**config.mk**
```make
export PLATFORM = asap7
export DESIGN_NAME = n_bit_serial_subtractor_flat
export DESIGN_NICKNAME = d
export VERILOG_FILES = /design/src/rtl/n_bit_serial_subtractor_pkg.sv /design/src/rtl/n_bit_serial_subtractor_if.sv /design/src/rtl/n_bit_serial_subtractor_bfs.sv /design/src/rtl/n_bit_serial_subtractor.sv /design/src/flat_wrapper.sv
export SDC_FILE = /design/constraint.sdc
export NUM_CORES = 1
export LEC_CHECK = 0
export ABC_AREA = 1
export BUFFER_PORTS_ARGS = -buffer_cell BUFx2_ASAP7_75t_R
export CAP_MARGIN = 20
export CORE_ASPECT_RATIO = 0.9
export CORE_MARGIN = 1.2
export CORE_UTILIZATION = 40
export CORNER = BC
export CTS_CLUSTER_SIZE = 12
export DETAILED_ROUTE_END_ITERATION = 16
export GPL_TIMING_DRIVEN = 0
export PLACE_DENSITY = 0.71
export SLEW_MARGIN = 25
export SYNTH_ARGS = -nofsm -noshare
export SYNTH_HDL_FRONTEND = slang
export SYNTH_SLANG_ARGS = --single-unit
```
**constraint.sdc**
```tcl
# times in ps, capacitances in fF
create_clock -name clk -period 391 [get_ports clk]
set_input_delay 58.65 -clock clk [delete_from_list [all_inputs] [get_ports clk]]
set_output_delay 58.65 -clock clk [all_outputs]
set_load 0.5 [all_outputs]
```
**src/rtl/n_bit_serial_subtractor_pkg.sv**
```systemverilog
// Shared definitions for the bit-serial subtractor: FSM state encoding
// and the counter-width helper.
package n_bit_serial_subtractor_pkg;

  typedef enum logic [1:0] {
    ST_IDLE  = 2'd0,
    ST_SHIFT = 2'd1,
    ST_DONE  = 2'd2
  } state_t;

  // Bits needed to count 0..v-1; never less than one bit.
  function automatic int clog2(input int v);
    int r;
    r = 0;
    for (int i = 0; i < 32; i++) begin
      if ((1 << r) < v) r = r + 1;
    end
    return (r < 1) ? 1 : r;
  endfunction

endpackage

```
**src/rtl/n_bit_serial_subtractor_if.sv**
```systemverilog
// Start/busy/done handshake and operand/result bus of the serial subtractor.
// Optional macro: SUB_BORROW_OUT_EN adds the final-borrow signal bout.
interface n_bit_serial_subtractor_if #(
  parameter int n = 8
);
  logic         start;
  logic [n-1:0] a;
  logic [n-1:0] b;
  logic         busy;
  logic         done;
  logic [n-1:0] d;
`ifdef SUB_BORROW_OUT_EN
  logic         bout;
`endif

  modport master (
    output start, a, b,
    input  busy, done, d
`ifdef SUB_BORROW_OUT_EN
    , input bout
`endif
  );

  modport slave (
    input  start, a, b,
    output busy, done, d
`ifdef SUB_BORROW_OUT_EN
    , output bout
`endif
  );
endinterface

```
**src/rtl/n_bit_serial_subtractor_bfs.sv**
```systemverilog
// One-bit full subtractor: diff = x - y - bin, with borrow out.
module n_bit_serial_subtractor_bfs (
  input  logic x,
  input  logic y,
  input  logic bin,
  output logic diff,
  output logic bout
);
  assign diff = x ^ y ^ bin;
  assign bout = (~x & y) | (~(x ^ y) & bin);
endmodule

```
**src/rtl/n_bit_serial_subtractor.sv**
```systemverilog
// Bit-serial n-bit subtractor, d = a - b mod 2^n, one bit per clock LSB first.
// Optional macro: SUB_BORROW_OUT_EN exposes the final borrow (unsigned a < b).
module n_bit_serial_subtractor
  import n_bit_serial_subtractor_pkg::*;
#(
  parameter int n = 8
) (
  input  logic                       clk,
  input  logic                       rst,
  n_bit_serial_subtractor_if.slave   bus
);
  localparam int cnt_w = clog2(n);

  state_t           state, state_nxt;
  logic [cnt_w-1:0] cnt;
  logic [n-1:0]     a_sr, b_sr;
  // Only the upper n-1 result bits need storage: the final bit goes
  // straight from the subtractor cell into d on the completing edge.
  logic [n-2:0]     r_sr;
  logic [n-1:0]     r_nxt;
  logic [n-1:0]     d_q;
  logic             br, diff, bit_borrow, last, load;
`ifdef SUB_BORROW_OUT_EN
  logic             bout_q;
`endif

  n_bit_serial_subtractor_bfs u_bfs (
    .x    (a_sr[0]),
    .y    (b_sr[0]),
    .bin  (br),
    .diff (diff),
    .bout (bit_borrow)
  );

  assign r_nxt = {diff, r_sr};
  assign last  = (cnt == cnt_w'(n - 1));
  // start is honoured in IDLE and in DONE (back-to-back), never while busy.
  assign load  = bus.start && (state != ST_SHIFT);

  // Next-state logic of the IDLE/SHIFT/DONE sequencer.
  always_comb begin
    // NOTE: default first so every path assigns state_nxt and no latch is inferred.
    state_nxt = state;
    unique case (state)
      ST_IDLE:  if (bus.start) state_nxt = ST_SHIFT;
      ST_SHIFT: if (last)      state_nxt = ST_DONE;
      ST_DONE:  state_nxt = bus.start ? ST_SHIFT : ST_IDLE;
      default:  state_nxt = ST_IDLE;
    endcase
  end

  // State register.
  always_ff @(posedge clk or posedge rst) begin
    // NOTE: non-blocking assignments so all flops update from pre-edge values.
    if (rst) state <= ST_IDLE;
    else     state <= state_nxt;
  end

  // Operand/result shifters, borrow flop, bit counter and output registers.
  always_ff @(posedge clk or posedge rst) begin
    if (rst) begin
      // NOTE: these are plain registers rather than a RAM, so resetting them is cheap and keeps d at 0 after an abort.
      a_sr   <= '0;
      b_sr   <= '0;
      r_sr   <= '0;
      br     <= 1'b0;
      cnt    <= '0;
      d_q    <= '0;
`ifdef SUB_BORROW_OUT_EN
      bout_q <= 1'b0;
`endif
    end else if (load) begin
      a_sr <= bus.a;
      b_sr <= bus.b;
      br   <= 1'b0;
      cnt  <= '0;
    end else if (state == ST_SHIFT) begin
      a_sr <= a_sr >> 1;
      b_sr <= b_sr >> 1;
      r_sr <= r_nxt[n-1:1];
      br   <= bit_borrow;
      cnt  <= cnt + 1'b1;
      if (last) begin
        d_q    <= r_nxt;
`ifdef SUB_BORROW_OUT_EN
        bout_q <= bit_borrow;
`endif
      end
    end
  end

  assign bus.busy = (state == ST_SHIFT);
  assign bus.done = (state == ST_DONE);
  assign bus.d    = d_q;
`ifdef SUB_BORROW_OUT_EN
  assign bus.bout = bout_q;
`endif

endmodule

```
**src/flat_wrapper.sv**
```systemverilog
// flat-port wrapper written by rule: the top's interface ports become plain ports
module n_bit_serial_subtractor_flat import n_bit_serial_subtractor_pkg::*;
#(
  parameter int n = 8
)
  (clk, rst, bus_start, bus_a, bus_b, bus_busy, bus_done, bus_d);
  n_bit_serial_subtractor_if #(.n(n)) bus_i ();
  input  logic clk;
  input  logic rst;
  input wire logic [$bits(bus_i.start)-1:0] bus_start;
  input wire logic [$bits(bus_i.a)-1:0] bus_a;
  input wire logic [$bits(bus_i.b)-1:0] bus_b;
  output wire logic [$bits(bus_i.busy)-1:0] bus_busy;
  output wire logic [$bits(bus_i.done)-1:0] bus_done;
  output wire logic [$bits(bus_i.d)-1:0] bus_d;
  assign bus_i.start = bus_start;
  assign bus_i.a = bus_a;
  assign bus_i.b = bus_b;
  assign bus_busy = bus_i.busy;
  assign bus_done = bus_i.done;
  assign bus_d = bus_i.d;
  n_bit_serial_subtractor #(.n(n)) u_core (.clk(clk), .rst(rst), .bus(bus_i));
endmodule
```
**asap7_excerpts/config.mk**
```make
# From asap7/config.mk (excerpt)
# The design's config.mk overrides what is set with ?=.
export DONT_USE_CELLS          = *x1p*_ASAP7* *xp*_ASAP7*
export DONT_USE_CELLS          += SDF* ICG*
export IO_PLACER_H             ?= M4
export IO_PLACER_V             ?= M5
export MIN_ROUTING_LAYER       ?= M2
export MIN_CLK_ROUTING_LAYER   ?= M4
export MAX_ROUTING_LAYER       ?= M7
```
**asap7_excerpts/tech.lef**
```lef
# From asap7/lef/asap7_tech_1x_201209.lef (excerpt)
LAYER M2
  TYPE ROUTING ;
  DIRECTION HORIZONTAL ;
  WIDTH 0.018 ;
  PITCH 0.045 0.036 ;
END M2
LAYER M3
  TYPE ROUTING ;
  DIRECTION VERTICAL ;
  PITCH 0.036 ;
  WIDTH 0.018 ;
END M3
LAYER M4
  TYPE ROUTING ;
  DIRECTION HORIZONTAL ;
  PITCH 0.048 ;
  WIDTH 0.024 ;
END M4
LAYER M5
  TYPE ROUTING ;
  DIRECTION VERTICAL ;
  PITCH 0.048 ;
  WIDTH 0.024 ;
END M5
LAYER M6
  TYPE ROUTING ;
  DIRECTION HORIZONTAL ;
  PITCH 0.064 ;
  WIDTH 0.032 ;
END M6
LAYER M7
  TYPE ROUTING ;
  DIRECTION VERTICAL ;
  PITCH 0.064 ;
  WIDTH 0.032 ;
  TYPE ROUTING ;
  DIRECTION VERTICAL ;
END M7
# From asap7/lef/asap7sc7p5t_28_R_1x_220121a.lef (excerpt)
SITE asap7sc7p5t
  CLASS CORE ;
  SIZE 0.054 BY 0.270 ;
END asap7sc7p5t
```
**asap7_excerpts/setRC.tcl**
```tcl
# From asap7/setRC.tcl (excerpt)
# kohm/um and fF/um, for estimates until the routed wires are extracted.
set_layer_rc -layer M2 -resistance 4.62311E-02 -capacitance 1.84542E-01
set_layer_rc -layer M3 -resistance 3.63251E-02 -capacitance 1.53955E-01
set_layer_rc -layer M4 -resistance 2.03083E-02 -capacitance 1.89434E-01
set_layer_rc -layer M5 -resistance 1.93005E-02 -capacitance 1.71593E-01
set_layer_rc -layer M6 -resistance 1.18619E-02 -capacitance 1.76146E-01
set_layer_rc -layer M7 -resistance 1.25311E-02 -capacitance 1.47030E-01
set_wire_rc -signal -resistance 3.23151E-02 -capacitance 1.73323E-01
set_wire_rc -clock -resistance 5.13971E-02 -capacitance 1.44549E-01
```
**asap7_excerpts/cells.lib**
```liberty
/* Excerpt of the cell library that the flow read, with its values unchanged. Cells: for some kinds
   of gate, the type with the most instances after synthesis (run 1). It also covers part of the
   worst setup path after layout (run 1). Some of that path's arcs have their delay table, with only
   the index points near the path's slews and loads. All files have the units and conditions of the
   first. Other cells, attributes and tables are omitted. */
/* asap7/lib/NLDM/asap7sc7p5t_AO_RVT_FF_nldm_211120.lib.gz */
library (asap7sc7p5t_AO_RVT_FF_nldm_211120) {
  delay_model : table_lookup;
  capacitive_load_unit (1,ff);
  leakage_power_unit : "1pW";
  time_unit : "1ps";
  voltage_unit : "1V";
  nom_temperature : 0;
  nom_voltage : 0.77;
  operating_conditions (PVT_0P77V_0C) {
    process : 1;
    temperature : 0;
    voltage : 0.77;
  }
  cell (AOI21x1_ASAP7_75t_R) {
    area : 0.11664;
    leakage_power () {
      value : 80.7926;
    }
    pin (Y) {
      direction : output;
      function : "(!A1 * !B) + (!A2 * !B)";
    }
    pin (A1) {
      direction : input;
      capacitance : 1.23979;
      rise_capacitance : 1.22328;
      fall_capacitance : 1.23979;
    }
    pin (A2) {
      direction : input;
      capacitance : 1.08977;
      rise_capacitance : 1.08884;
      fall_capacitance : 1.08977;
    }
    pin (B) {
      direction : input;
      capacitance : 1.24162;
      rise_capacitance : 1.24162;
      fall_capacitance : 1.23913;
    }
  }
}
/* asap7/lib/NLDM/asap7sc7p5t_INVBUF_RVT_FF_nldm_220122.lib.gz */
library (asap7sc7p5t_INVBUF_RVT_FF_nldm_211120) {
  lu_table_template (delay_template_7x7_x1) {
    variable_1 : input_net_transition;
    variable_2 : total_output_net_capacitance;
  }
  cell (BUFx2_ASAP7_75t_R) {
    area : 0.0729;
    pin (Y) {
      direction : output;
      function : "A";
      timing () {
        related_pin : "A";
        timing_sense : positive_unate;
        timing_type : combinational;
        cell_fall (delay_template_7x7_x1) {
          index_1 ("10, 20, 40");
          index_2 ("1.44, 2.88, 5.76");
          values ( \
            "15.033, 17.2451, 21.0313", \
            "18.1586, 20.3794, 24.1683", \
            "22.9131, 25.2633, 29.1814" \
          );
        }
      }
    }
    pin (A) {
      direction : input;
      capacitance : 0.577042;
      rise_capacitance : 0.577042;
      fall_capacitance : 0.576706;
    }
  }
  cell (INVx1_ASAP7_75t_R) {
    area : 0.04374;
    leakage_power () {
      value : 32.6162;
    }
    pin (Y) {
      direction : output;
      function : "!A";
    }
    pin (A) {
      direction : input;
      capacitance : 0.683716;
      rise_capacitance : 0.683678;
      fall_capacitance : 0.683716;
    }
  }
  cell (INVx3_ASAP7_75t_R) {
    area : 0.0729;
    pin (Y) {
      direction : output;
      function : "!A";
      timing () {
        related_pin : "A";
        timing_sense : negative_unate;
        timing_type : combinational;
        cell_rise (delay_template_7x7_x1) {
          index_1 ("40, 80");
          index_2 ("2.88, 5.76, 11.52, 23.04");
          values ( \
            "12.661, 17.4437, 24.6843, 35.7871", \
            "17.0005, 23.4641, 32.9358, 47.7739" \
          );
        }
      }
    }
    pin (A) {
      direction : input;
      capacitance : 1.95945;
      rise_capacitance : 1.95867;
      fall_capacitance : 1.95945;
    }
  }
}
/* asap7/lib/NLDM/asap7sc7p5t_SIMPLE_RVT_FF_nldm_211120.lib.gz */
library (asap7sc7p5t_SIMPLE_RVT_FF_nldm_250407) {
  lu_table_template (delay_template_7x7) {
    variable_1 : input_net_transition;
    variable_2 : total_output_net_capacitance;
  }
  cell (NAND2x1_ASAP7_75t_R) {
    area : 0.08748;
    cell_leakage_power : 73.0228;
    leakage_power () {
      value : 73.0228;
    }
    pin (Y) {
      direction : output;
      function : "(!A) + (!B)";
    }
    pin (A) {
      direction : input;
      capacitance : 1.07898;
      rise_capacitance : 1.07898;
      fall_capacitance : 1.04531;
    }
    pin (B) {
      direction : input;
      capacitance : 1.08055;
      rise_capacitance : 1.07894;
      fall_capacitance : 1.08055;
    }
  }
  cell (NOR2x2_ASAP7_75t_R) {
    area : 0.1458;
    pin (Y) {
      direction : output;
      function : "(!A * !B)";
      timing () {
        related_pin : "B";
        timing_sense : negative_unate;
        timing_type : combinational;
        cell_fall (delay_template_7x7) {
          index_1 ("10, 20, 40");
          index_2 ("1.44, 2.88, 5.76, 11.52");
          values ( \
            "7.20706, 9.18673, 12.7118, 19.545", \
            "8.93499, 11.553, 15.7468, 22.679", \
            "11.2469, 14.6501, 20.1329, 28.7236" \
          );
        }
      }
    }
    pin (A) {
      direction : input;
      capacitance : 2.10831;
      rise_capacitance : 2.03878;
      fall_capacitance : 2.10831;
    }
    pin (B) {
      direction : input;
      capacitance : 2.22658;
      rise_capacitance : 2.22658;
      fall_capacitance : 2.22236;
    }
  }
  cell (NOR3x1_ASAP7_75t_R) {
    area : 0.16038;
    cell_leakage_power : 48.4867;
    leakage_power () {
      value : 48.4867;
    }
    pin (Y) {
      direction : output;
      function : "(!A * !B * !C)";
    }
    pin (A) {
      direction : input;
      capacitance : 1.43523;
      rise_capacitance : 1.43523;
      fall_capacitance : 1.43052;
    }
    pin (B) {
      direction : input;
      capacitance : 1.39649;
      rise_capacitance : 1.34722;
      fall_capacitance : 1.39649;
    }
    pin (C) {
      direction : input;
      capacitance : 1.3572;
      rise_capacitance : 1.30257;
      fall_capacitance : 1.3572;
    }
  }
}
/* asap7/lib/NLDM/asap7sc7p5t_SEQ_RVT_FF_nldm_220123.lib */
library (asap7sc7p5t_SEQ_RVT_FF_nldm_220123) {
  lu_table_template (delay_template_7x7) {
    variable_1 : input_net_transition;
    variable_2 : total_output_net_capacitance;
  }
  cell (DFFASRHQNx1_ASAP7_75t_R) {
    area : 0.37908;
    leakage_power () {
      value : 190.671;
    }
    pin (QN) {
      direction : output;
      function : "IQN";
      timing () {
        related_pin : "CLK";
        timing_sense : non_unate;
        timing_type : rising_edge;
        cell_fall (delay_template_7x7) {
          index_1 ("20, 40");
          index_2 ("5.76, 11.52, 23.04");
          values ( \
            "60.73, 76.2625, 103.966", \
            "64.8754, 80.4174, 108.155" \
          );
        }
      }
    }
    pin (CLK) {
      direction : input;
      capacitance : 0.503152;
      rise_capacitance : 0.503152;
      fall_capacitance : 0.502958;
    }
    pin (D) {
      direction : input;
      capacitance : 0.623429;
      rise_capacitance : 0.623429;
      fall_capacitance : 0.620511;
    }
    pin (RESETN) {
      direction : input;
      capacitance : 0.802909;
      rise_capacitance : 0.802909;
      fall_capacitance : 0.800303;
    }
    pin (SETN) {
      direction : input;
      capacitance : 1.16446;
      rise_capacitance : 1.16211;
      fall_capacitance : 1.16446;
    }
    ff (IQN,IQNN) {
      clear : "!SETN";
      clocked_on : "CLK";
      next_state : "!D";
      preset : "!RESETN";
    }
  }
}
```
# Word-level counts from Yosys, hierarchy flattened

Cells that the tools add are included.

Register bits after elaboration: 37
Input bits: 19
Output and inout port bits: 10
Word-level logic and storage cells: 40

$add $sub $neg: 1
Eq/ne operators: 6
Mux-type cells: 12
Bitwise gates (word level): 8
Reductions and logical operators: 6

Operator list:

| cell                | number |
|---|---|
| $mux 8              | 4 |
| $mux 3              | 2 |
| $pmux 2 s3          | 1 |
| $mux 2              | 2 |
| $ne 2x1->1 const B  | 2 |
| $reduce_and 2->1    | 2 |
| $add 3x1->3 const B | 1 |
| $eq 3x3->1 const B  | 1 |
| $mux 1              | 3 |
| $not 1->1           | 3 |
| $reduce_and 3->1    | 1 |
| $and 1x1->1         | 2 |
| $eq 2x1->1 const B  | 1 |
| $eq 2x2->1 const B  | 1 |
| $logic_not 2->1     | 1 |
| $ne 2x2->1 const B  | 1 |
| $reduce_bool 2->1   | 1 |
| $xor 1x1->1         | 2 |
| $logic_and 1x1->1   | 1 |
| $or 1x1->1          | 1 |

# Longest topological paths before layout

Gate-level depths: netlist (run 1).

Depth after elaboration: 6
Mapped depth: 6
Depth with buffers taken out: 5

# Cells and area by module

From an unflattened synthesis (run 1), not the netlist that was laid out.

Cell total of the unflattened synthesis: 206
Area total of the unflattened synthesis: 30.268 um^2

By module, submodules not included:

| module                      | instances | cells an instance | area an instance (um^2) | seq. area each (um^2) |
|---|---|---|---|---|
| n_bit_serial_subtractor     | 1         | 203               | 29.918                  | 14.026 |
| n_bit_serial_subtractor_bfs | 1         | 3                 | 0.350                   | 0.000 |

# Worst setup path after synthesis (run 1)

Ideal clock, no wire load.

Path type: flip-flop to output port
Start: reg u_core.state[1]
End: out bus_busy
Arrival time: 117.6 ps
Required time: 332.4 ps
Slack: 214.8 ps
Stages on the path, launching flop included: 4
Path buffers: 1
Cell sequence: DFFASRHQNx1 INVx3 NOR2x2 BUFx3

Cells in the longest elaborated chain, start to end: 1

RTL lines:

| item                   | RTL line                      | source |
|---|---|---|
| from (decl)            | n_bit_serial_subtractor.sv:14 | `state_t state, state_nxt;` |
| from (signal assigned) | n_bit_serial_subtractor.sv:56 | `else state <= state_nxt;` |
| $eq 2x1->1             | n_bit_serial_subtractor.sv:92 | `assign bus.busy = (state == ST_SHIFT);` |
| to (decl)              | flat_wrapper.sv:13            | `output wire logic [$bits(bus_i.busy)-1:0] bus_busy;` |

Every way passes these cells.

# Final worst setup path (run 1)

Ends and elaborated chain as after synthesis.

# The excerpt's cells in the synthesized netlist (run 1)

Cells by type:

| cell type                     | number | total area (um^2) |
|---|---|---|
| DFFASRHQNx1                   | 37     | 14.026 |
| INVx1                         | 37     | 1.618 |
| NAND2x1                       | 36     | 3.149 |
| AOI21x1                       | 16     | 1.866 |
| NOR3x1                        | 15     | 2.406 |
| NOR2x2                        | 2      | 0.292 |
| BUFx2                         | 1      | 0.073 |
| INVx3                         | 1      | 0.073 |
| types not in the excerpt (16) | 59     | 6.926 |
| total                         | 204    | 30.428 |

# Worst setup path after layout (run 1), arc by arc

Extracted parasitics: loads include the wires, and delays are computed at the effective capacitance, not at the whole load.

Path type: flip-flop to output port
Launch clock arrival: 37.5 ps

Arc by arc:

| cell type   | pins      | transitions  | input wire delay (ps) | input transition (ps) | load capacitance (fF) | cell delay (ps) | arrival at the output (ps) |
|---|---|---|---|---|---|---|---|
| DFFASRHQNx1 | CLK -> QN | rise -> fall | 0.0                   | 23.0                  | 6.71                  | 63.7            | 101.2 |
| INVx3       | A -> Y    | fall -> rise | 0.4                   | 46.4                  | 9.09                  | 22.4            | 123.9 |
| NOR2x2      | B -> Y    | rise -> fall | 0.6                   | 30.5                  | 4.14                  | 15.2            | 139.7 |
| BUFx3       | A -> Y    | fall -> fall | 0.2                   | 18.4                  | 13.97                 | 25.8            | 165.7 |
| BUFx2       | A -> Y    | fall -> fall | 2.2                   | 29.5                  | 0.64                  | 19.1            | 187.0 |

Arrival time: 187.1 ps
Required time: 332.4 ps
Slack: 145.3 ps

==> run summary, run 1 <==
Status - finished clean
Crit path kind - reg2out
Largest net degree at the start of global routing - 38
Global-route wire length before repair - 790 um
Skew-Pair Late Insertion Delay - 39 ps
Final setup fails - 0
Synth Register Bits - 37
Largest family of logic cells by synthesized area - simple AND/OR/NAND/NOR gates
Critical path arrival - 187 ps
Xor and xnor area share after synthesis - 0%
Worst IR drop on VDD - 4.474 mV
Number of remaining DRC errors - 0
Rel. slew slack - 73.30%
Worst Path Max Fanout - 10
Setup crit end - bus_busy
Share of post-route cells with drive strength above 1 - 21.58%
# resized after CTS - 0
Final Hold Viols - 0
Crit path buf inv count - 3
CTS Buffer Depth - 2
Num ports - 29
Setup Buffers After CTS - 0
Reg2Reg Capture Point - u_core.b_sr[0]
Nets@finish - 297
Core Footprint - 73.92 um2
Period utilization - 62.85%
CTS Hold Bufs - 0
Fillers - 415
Yosys top cell by area - DFFASRHQNx1
Vias in the first global route - 1840
Setup_tns - 0 ps
CP Depth - 4
CP startpoint - u_core.state[1]
Placed cell count - 328
Pwr dens - 19700 nW/um2
P&R area growth vs syn - 21.95%
Synth warnings - 1
Complex-gate fraction of the synthesized area - 13.85%
MaxCap Viol Count - 0
CP delay by family, top - buffers and inverters
Clk pin slew, worst setup/hold paths - 25 ps
Total GRT Usage - 4.889%
R2r setup slk - 212 ps
Die width - 11.59 um
Mapped Area - 30.43 um2
Slowest CP cell - DFFASRHQNx1
Die H - 10.67 um
Crit path largest cell delay - 64 ps
Via count - 1805
Starting Density - 41.16%
PortBufs - 28
RSZ-0062 raised after global routing - false
Adder-cell share of the synthesized area - 0.6708%
Starting DRC count in detailed routing - 18
Startpoint types - flop
RePlAce Congestion - 0.5216
Largest cells by area after synthesis - DFFASRHQNx1 (46%), NAND2x1 (10%), NOR3x1 (7.9%)
Cell Chain, Critical Path - INVx3 > NOR2x2 > BUFx3 > BUFx2
Layout Cells excl Fill - 338
P_leak - 16.55 nW
Simple-gate share of the synthesized area - 30.23%
Slew @ Worst Pin - 85.43 ps
Clock Sinks - 37
CTS Root Cell - BUFx2
Final Slew Violations - 0
R2R Path Start - u_core.state[1]
Synth top area share - 46.09%
Cell row count - 30
Hold slack - 27.13 ps
Final Critical Period - 245.7 ps
Post-route antenna net violation count - 0
Yosys cell types - 24
Worst-case clock skew - 4.198 ps
Worst slack after detailed placement - 190.1 ps
DP HPWL - 341.9 um
Final Power - 0.7309 mW
CTS tree - done
Register-to-Register Path Depth - 6
F_max - 4070 MHz
Hold crit path type - in2async
Fin worst setup slack - 145.3 ps
Routed WL - 460 um
Cts bufs inserted - 5
Iteration count of the initial detailed-routing pass - 2
Syn Area/Cell - 0.1492 um2
Mapped Cells - 204
Critical Path RT - 332 ps
CP Capture Type - output pin
Grt ovf - 0
Routed wire length per instance - 1.361 um
Die area - 123.7 um2
Post-synth top cells - DFFASRHQNx1 (37), INVx1 (37), NAND2x1 (36)
Antenna diode count - 0
Prevailing post-synth register cell - DFFASRHQNx1
Async set-reset flop share out of synthesis - 100.0%
Post-synthesis sequential area ratio - 46.09%
Vias/cell - 5.340
CTS H-tree lvls - 2
[state kept, by name, summed over array words and instances (netlist names)]
| signal | count |
|---|---|
| u_core.a_sr | 8 |
| u_core.b_sr | 8 |
| u_core.bus.d | 8 |
| u_core.r_sr | 7 |
| u_core.cnt | 3 |
| u_core.state | 2 |
| u_core.br | 1 |
[logic make-up (layout without fill, tap and decap cells)]
group / Yosys count / after routing
other: 1 / 37
adder cells (fa/ha/maj): 1 / 1
buffers and inverters: 48 / 86
AND/OR/NAND/NOR: 80 / 80
AO/OA/AOI/OAI: 37 / 37
flip-flops: 37 / 37
[through the flow]
step                util (%)  area, um2
finish                 50.20      37.11
global route           50.20      37.11
CTS                    49.65      36.70
detailed placement     48.42      35.79
global placement       48.42      35.79
floorplan                  -      32.00
[cells in the final DEF, fill, tap and decap left out]
| cell | Yosys | routed |
|---|---|---|
| AO21x1 | 7 | 7 |
| BUFx4 | 1 | 1 |
| BUFx3 | 2 | 2 |
| NAND2x1 | 36 | 36 |
| BUFx10 | 0 | 2 |
| NOR3x1 | 15 | 15 |
| OA21x2 | 1 | 1 |
| INVx3 | 1 | 1 |
| BUFx4f | 2 | 2 |
| BUFx6f | 2 | 2 |
| OAI21x1 | 9 | 9 |
| BUFx12 | 0 | 2 |
| DFFASRHQNx1 | 37 | 37 |
| INVx2 | 1 | 1 |
| INVx6 | 1 | 1 |
| NOR2x2 | 2 | 2 |
| AND2x2 | 1 | 1 |
| NOR2x1 | 11 | 11 |
| INVx1 | 37 | 37 |
| NAND2x2 | 7 | 7 |
| OAI22x1 | 4 | 4 |
| AOI21x1 | 16 | 16 |
| NAND3x1 | 8 | 8 |
| BUFx2 | 1 | 35 |
| TIEHIx1 | 1 | 37 |
| FAx1 | 1 | 1 |
[cell type report]
class	instances	area, um2	share of cell area [%]
repair buffers	30	2.449	6.601
inverters	40	1.866	5.029
plain buffers	8	0.8748	2.358
well taps	60	1.750	4.715
multi-input cells	118	13.62	36.70
clock buffers	8	0.9040	2.436
tie cells	37	1.618	4.361
flip-flops and latches	37	14.03	37.80
[worst min path at each step]
stage	endpoint	slack [ps]	cells past startpoint
finish	u_core.b_sr[5]	27	2
CTS	u_core.a_sr[7]	27	3
global route	u_core.b_sr[5]	25	2
global placement	u_core.a_sr[7]	41	1
floorplan	u_core.a_sr[7]	40	1
detailed placement	u_core.a_sr[7]	42	1
[power breakdown]
part | switching, mW | internal (mW)
Sequential | 0.0455 | 0.214
Clock | 0.0483 | 0.0549
Combinational | 0.228 | 0.140
[routing by layer]
layer	track usage, %	wire length [um]	up-vias
M6	0	0	0
M7	0	0	-
M2	10.49	187	997
M5	2.277	26	0
M3	9.531	221	51
M1	-	-	733
M4	1.731	24	24
Note: power is estimated with default switching activity, not from simulation.
==> run 2: changes to the inputs <==
--- a/config.mk
+++ b/config.mk
@@ -5,7 +5,7 @@
 export SDC_FILE = /design/constraint.sdc
 export NUM_CORES = 1
 export LEC_CHECK = 0
-export ABC_AREA = 1
+export ABC_AREA = 0
 export BUFFER_PORTS_ARGS = -buffer_cell BUFx2_ASAP7_75t_R
 export CAP_MARGIN = 20
 export CORE_ASPECT_RATIO = 0.9
@@ -15,7 +15,7 @@
 export CTS_CLUSTER_SIZE = 12
 export DETAILED_ROUTE_END_ITERATION = 16
 export GPL_TIMING_DRIVEN = 0
-export PLACE_DENSITY = 0.71
+export PLACE_DENSITY = 0.72
 export SLEW_MARGIN = 25
 export SYNTH_ARGS = -nofsm -noshare
 export SYNTH_HDL_FRONTEND = slang
==> constraint.sdc (replaced) <==
# times in ps, capacitances in fF
create_clock -name clk -period 250 [get_ports clk]
set_input_delay 37.5 -clock clk [delete_from_list [all_inputs] [get_ports clk]]
set_output_delay 37.5 -clock clk [all_outputs]
set_load 0.5 [all_outputs]
==> run 2 against run 1 <==
Critical path depth unchanged. Worst setup slack got worse by 85 ps. Synthesized cell count decreased by 13%. Register-to-register slack got worse by 120 ps. Wire length increased by 4.8%. Global-route usage increased by 0.59 points. Combinational power increased by 30%. Final cell count decreased by 9.5%. Largest power group is now sequential cells.
==> run summary, run 2 <==
CP Capture Type - output pin
Vias/cell - 6.003
Xor and xnor area share after synthesis - 0%
Post-route antenna net violation count - 0
Mapped Cells - 177
Largest family of logic cells by synthesized area - compound AO/OA/AOI/OAI gates
Fillers - 344
Core Footprint - 64.91 um2
Count leader, synth - DFFASRHQNx1
Layout Cells excl Fill - 306
Commonest non-fill, non-tap cell in the layout - BUFx2
Final setup fails - 0
Rel. slew slack - 81.05%
Setup Buffers After CTS - 0
Slew @ Worst Pin - 60.65 ps
Skew-Pair Late Insertion Delay - 38 ps
Final Critical Period - 190.0 ps
Routed wire length per instance - 1.575 um
Placed cell count - 297
F_max - 5264 MHz
CTS tree - done
Cts bufs inserted - 5
Starting Density - 41.76%
Commonest cells after routing, fill and taps aside - BUFx2 (42), DFFASRHQNx1 (37), TIEHIx1 (37)
Critical path arrival - 152 ps
Clk pin slew, worst setup/hold paths - 24 ps
Total GRT Usage - 5.474%
Largest net degree at the start of global routing - 38
Setup_tns - 0 ps
Vias in the first global route - 1818
Die width - 11.08 um
Synth Register Bits - 37
Post-synthesis sequential area ratio - 51.75%
RePlAce Congestion - 0.5383
Die area - 113.1 um2
Worst IR drop on VDD - 6.282 mV
RSZ-0062 raised after global routing - false
Iteration count of the initial detailed-routing pass - 4
Antenna diode count - 0
Synth warnings - 1
Hold crit path type - in2async
Worst Path Max Fanout - 8
Worst-case clock skew - 2.894 ps
Share of post-route cells with drive strength above 1 - 29.20%
DP HPWL - 350.4 um
Starting DRC count in detailed routing - 31
P&R area growth vs syn - 22.92%
Global-route wire length before repair - 799 um
Crit path largest cell delay - 56 ps
Routed WL - 482 um
Status - finished clean
CTS H-tree lvls - 2
Complex-gate fraction of the synthesized area - 24.05%
Period utilization - 75.99%
Num ports - 29
CTS Root Cell - BUFx2
GR Layer Usage M4 - 1.731%
PortBufs - 28
Pwr dens - 32610 nW/um2
MaxCap Viol Count - 0
Prevailing post-synth register cell - DFFASRHQNx1
Synth top area share - 51.75%
CTS Buffer Depth - 2
P_leak - 14.17 nW
Async set-reset flop share out of synthesis - 100.0%
Cell row count - 28
Clock Sinks - 37
# resized after CTS - 0
Startpoint types - flop
Critical Path RT - 213 ps
Nets@finish - 270
Final Hold Viols - 0
Simple-gate share of the synthesized area - 14.20%
Mapped Area - 27.10 um2
Routing usage on M2 - 12.49%
Crit path kind - reg2out
Grt ovf - 0
Via count - 1837
Die H - 10.21 um
Yosys cell types - 25
Largest cells by area after synthesis - DFFASRHQNx1 (52%), AO221x1 (7.5%), AOI21x1 (6.5%)
Final Slew Violations - 0
Yosys top cell by area - DFFASRHQNx1
Syn Area/Cell - 0.1531 um2
Post-synth top cells - DFFASRHQNx1 (37), INVx1 (29), NOR2x1 (16)
CTS Hold Bufs - 0
GRT M3 Usage - 10.58%
Adder-cell share of the synthesized area - 0.7531%
Number of remaining DRC errors - 0
Most frequent cell on the critical path - INVx2
Cell Chain, Critical Path - INVx2 > NAND2x2 > INVx2 > BUFx2
Slowest CP cell - DFFASRHQNx1
Most Crowded Layer GR - M2
-- run 2: cell count changes after synthesis, sizes merged, moves of 3 or more --
cell,previous run,this run
NAND2,43,3
AO221,0,14
NOR3,15,1
OA21,1,15
AND3,0,9
AND4,0,9
INV,40,31
NAND3,8,0
OAI21,9,1
BUF,8,13
AO21,7,3
OAI22,4,0
NOR2,13,16
-- run 2: routing by layer --
metal,wire length [um],part of all wire (%)
M2,192,40
M5,20,4.1
M4,46,9.5
M3,223,46
M7,0,0
M6,0,0
-- run 2: critical path, delay by kind of cell (launching register included) --
| kind | cells | cell delay [ps] |
|---|---|---|
| buffers and inverters | 3 | 42 |
| and+or+nand+nor | 1 | 16 |
| DFF | 1 | 56 |
-- run 2: power by group --
group	leakage [nW]	total (mW)	switching [mW]	internal, mW
logic	9.33	0.478	0.224	0.254
clock network	0.413	0.119	0.0690	0.0500
registers	4.43	0.489	0.102	0.387
-- run 2: kinds of logic (layout without fill, tap and decap cells) --
group / Yosys count / count (layout)
other: 1 / 37
AOI/OAI and AO/OA: 53 / 53
adders and majority gates: 1 / 1
and+or+nand+nor: 41 / 41
buffers and inverters: 44 / 81
DFF: 37 / 37
-- run 2: worst paths after layout --
check	startpoint	end	slack, ps	depth (start not counted)
max	u_core.state[0]	bus_busy	60	4
min	rst	u_core.a_sr[0]	9	2
max reg2reg	u_core.state[0]	u_core.cnt[1]	92	4
min reg2reg	u_core.r_sr[0]	u_core.r_sr[0]	39	1
max in group asynchronous	rst	u_core.a_sr[4]	167	4
min in group clk	bus_b[7]	u_core.b_sr[7]	16	2
-- run 2: layout make-up --
class / count / area (um2) / area share (%)
tie cells: 37 / 1.618 / 4.858
multi-input cells: 95 / 10.57 / 31.73
clock buffers: 7 / 0.6124 / 1.838
repair buffers: 30 / 2.391 / 7.177
well taps: 56 / 1.633 / 4.902
inverters: 31 / 1.385 / 4.158
flip-flops and latches: 37 / 14.03 / 42.10
plain buffers: 13 / 1.079 / 3.239
-- run 2: metrics by stage --
| stage | util [%] | worst slack [ps] | power, mW | hold WS (ps) | instance area [um2] |
|---|---|---|---|---|---|
| finish | 51.33 | 60.02 | 1.086 | 9.162 | 33.32 |
| global route | 51.33 | 51.32 | 1.130 | 8.594 | 33.32 |
| CTS | 50.79 | 59.79 | 1.090 | 15.39 | 32.97 |
| detailed placement | 49.84 | 96.37 | 0.9757 | 39.25 | 32.35 |
| global placement | 49.84 | 97.26 | 0.9661 | 38.52 | 32.35 |
| floorplan | - | 105.1 | 0.8911 | 37.30 | 28.68 |
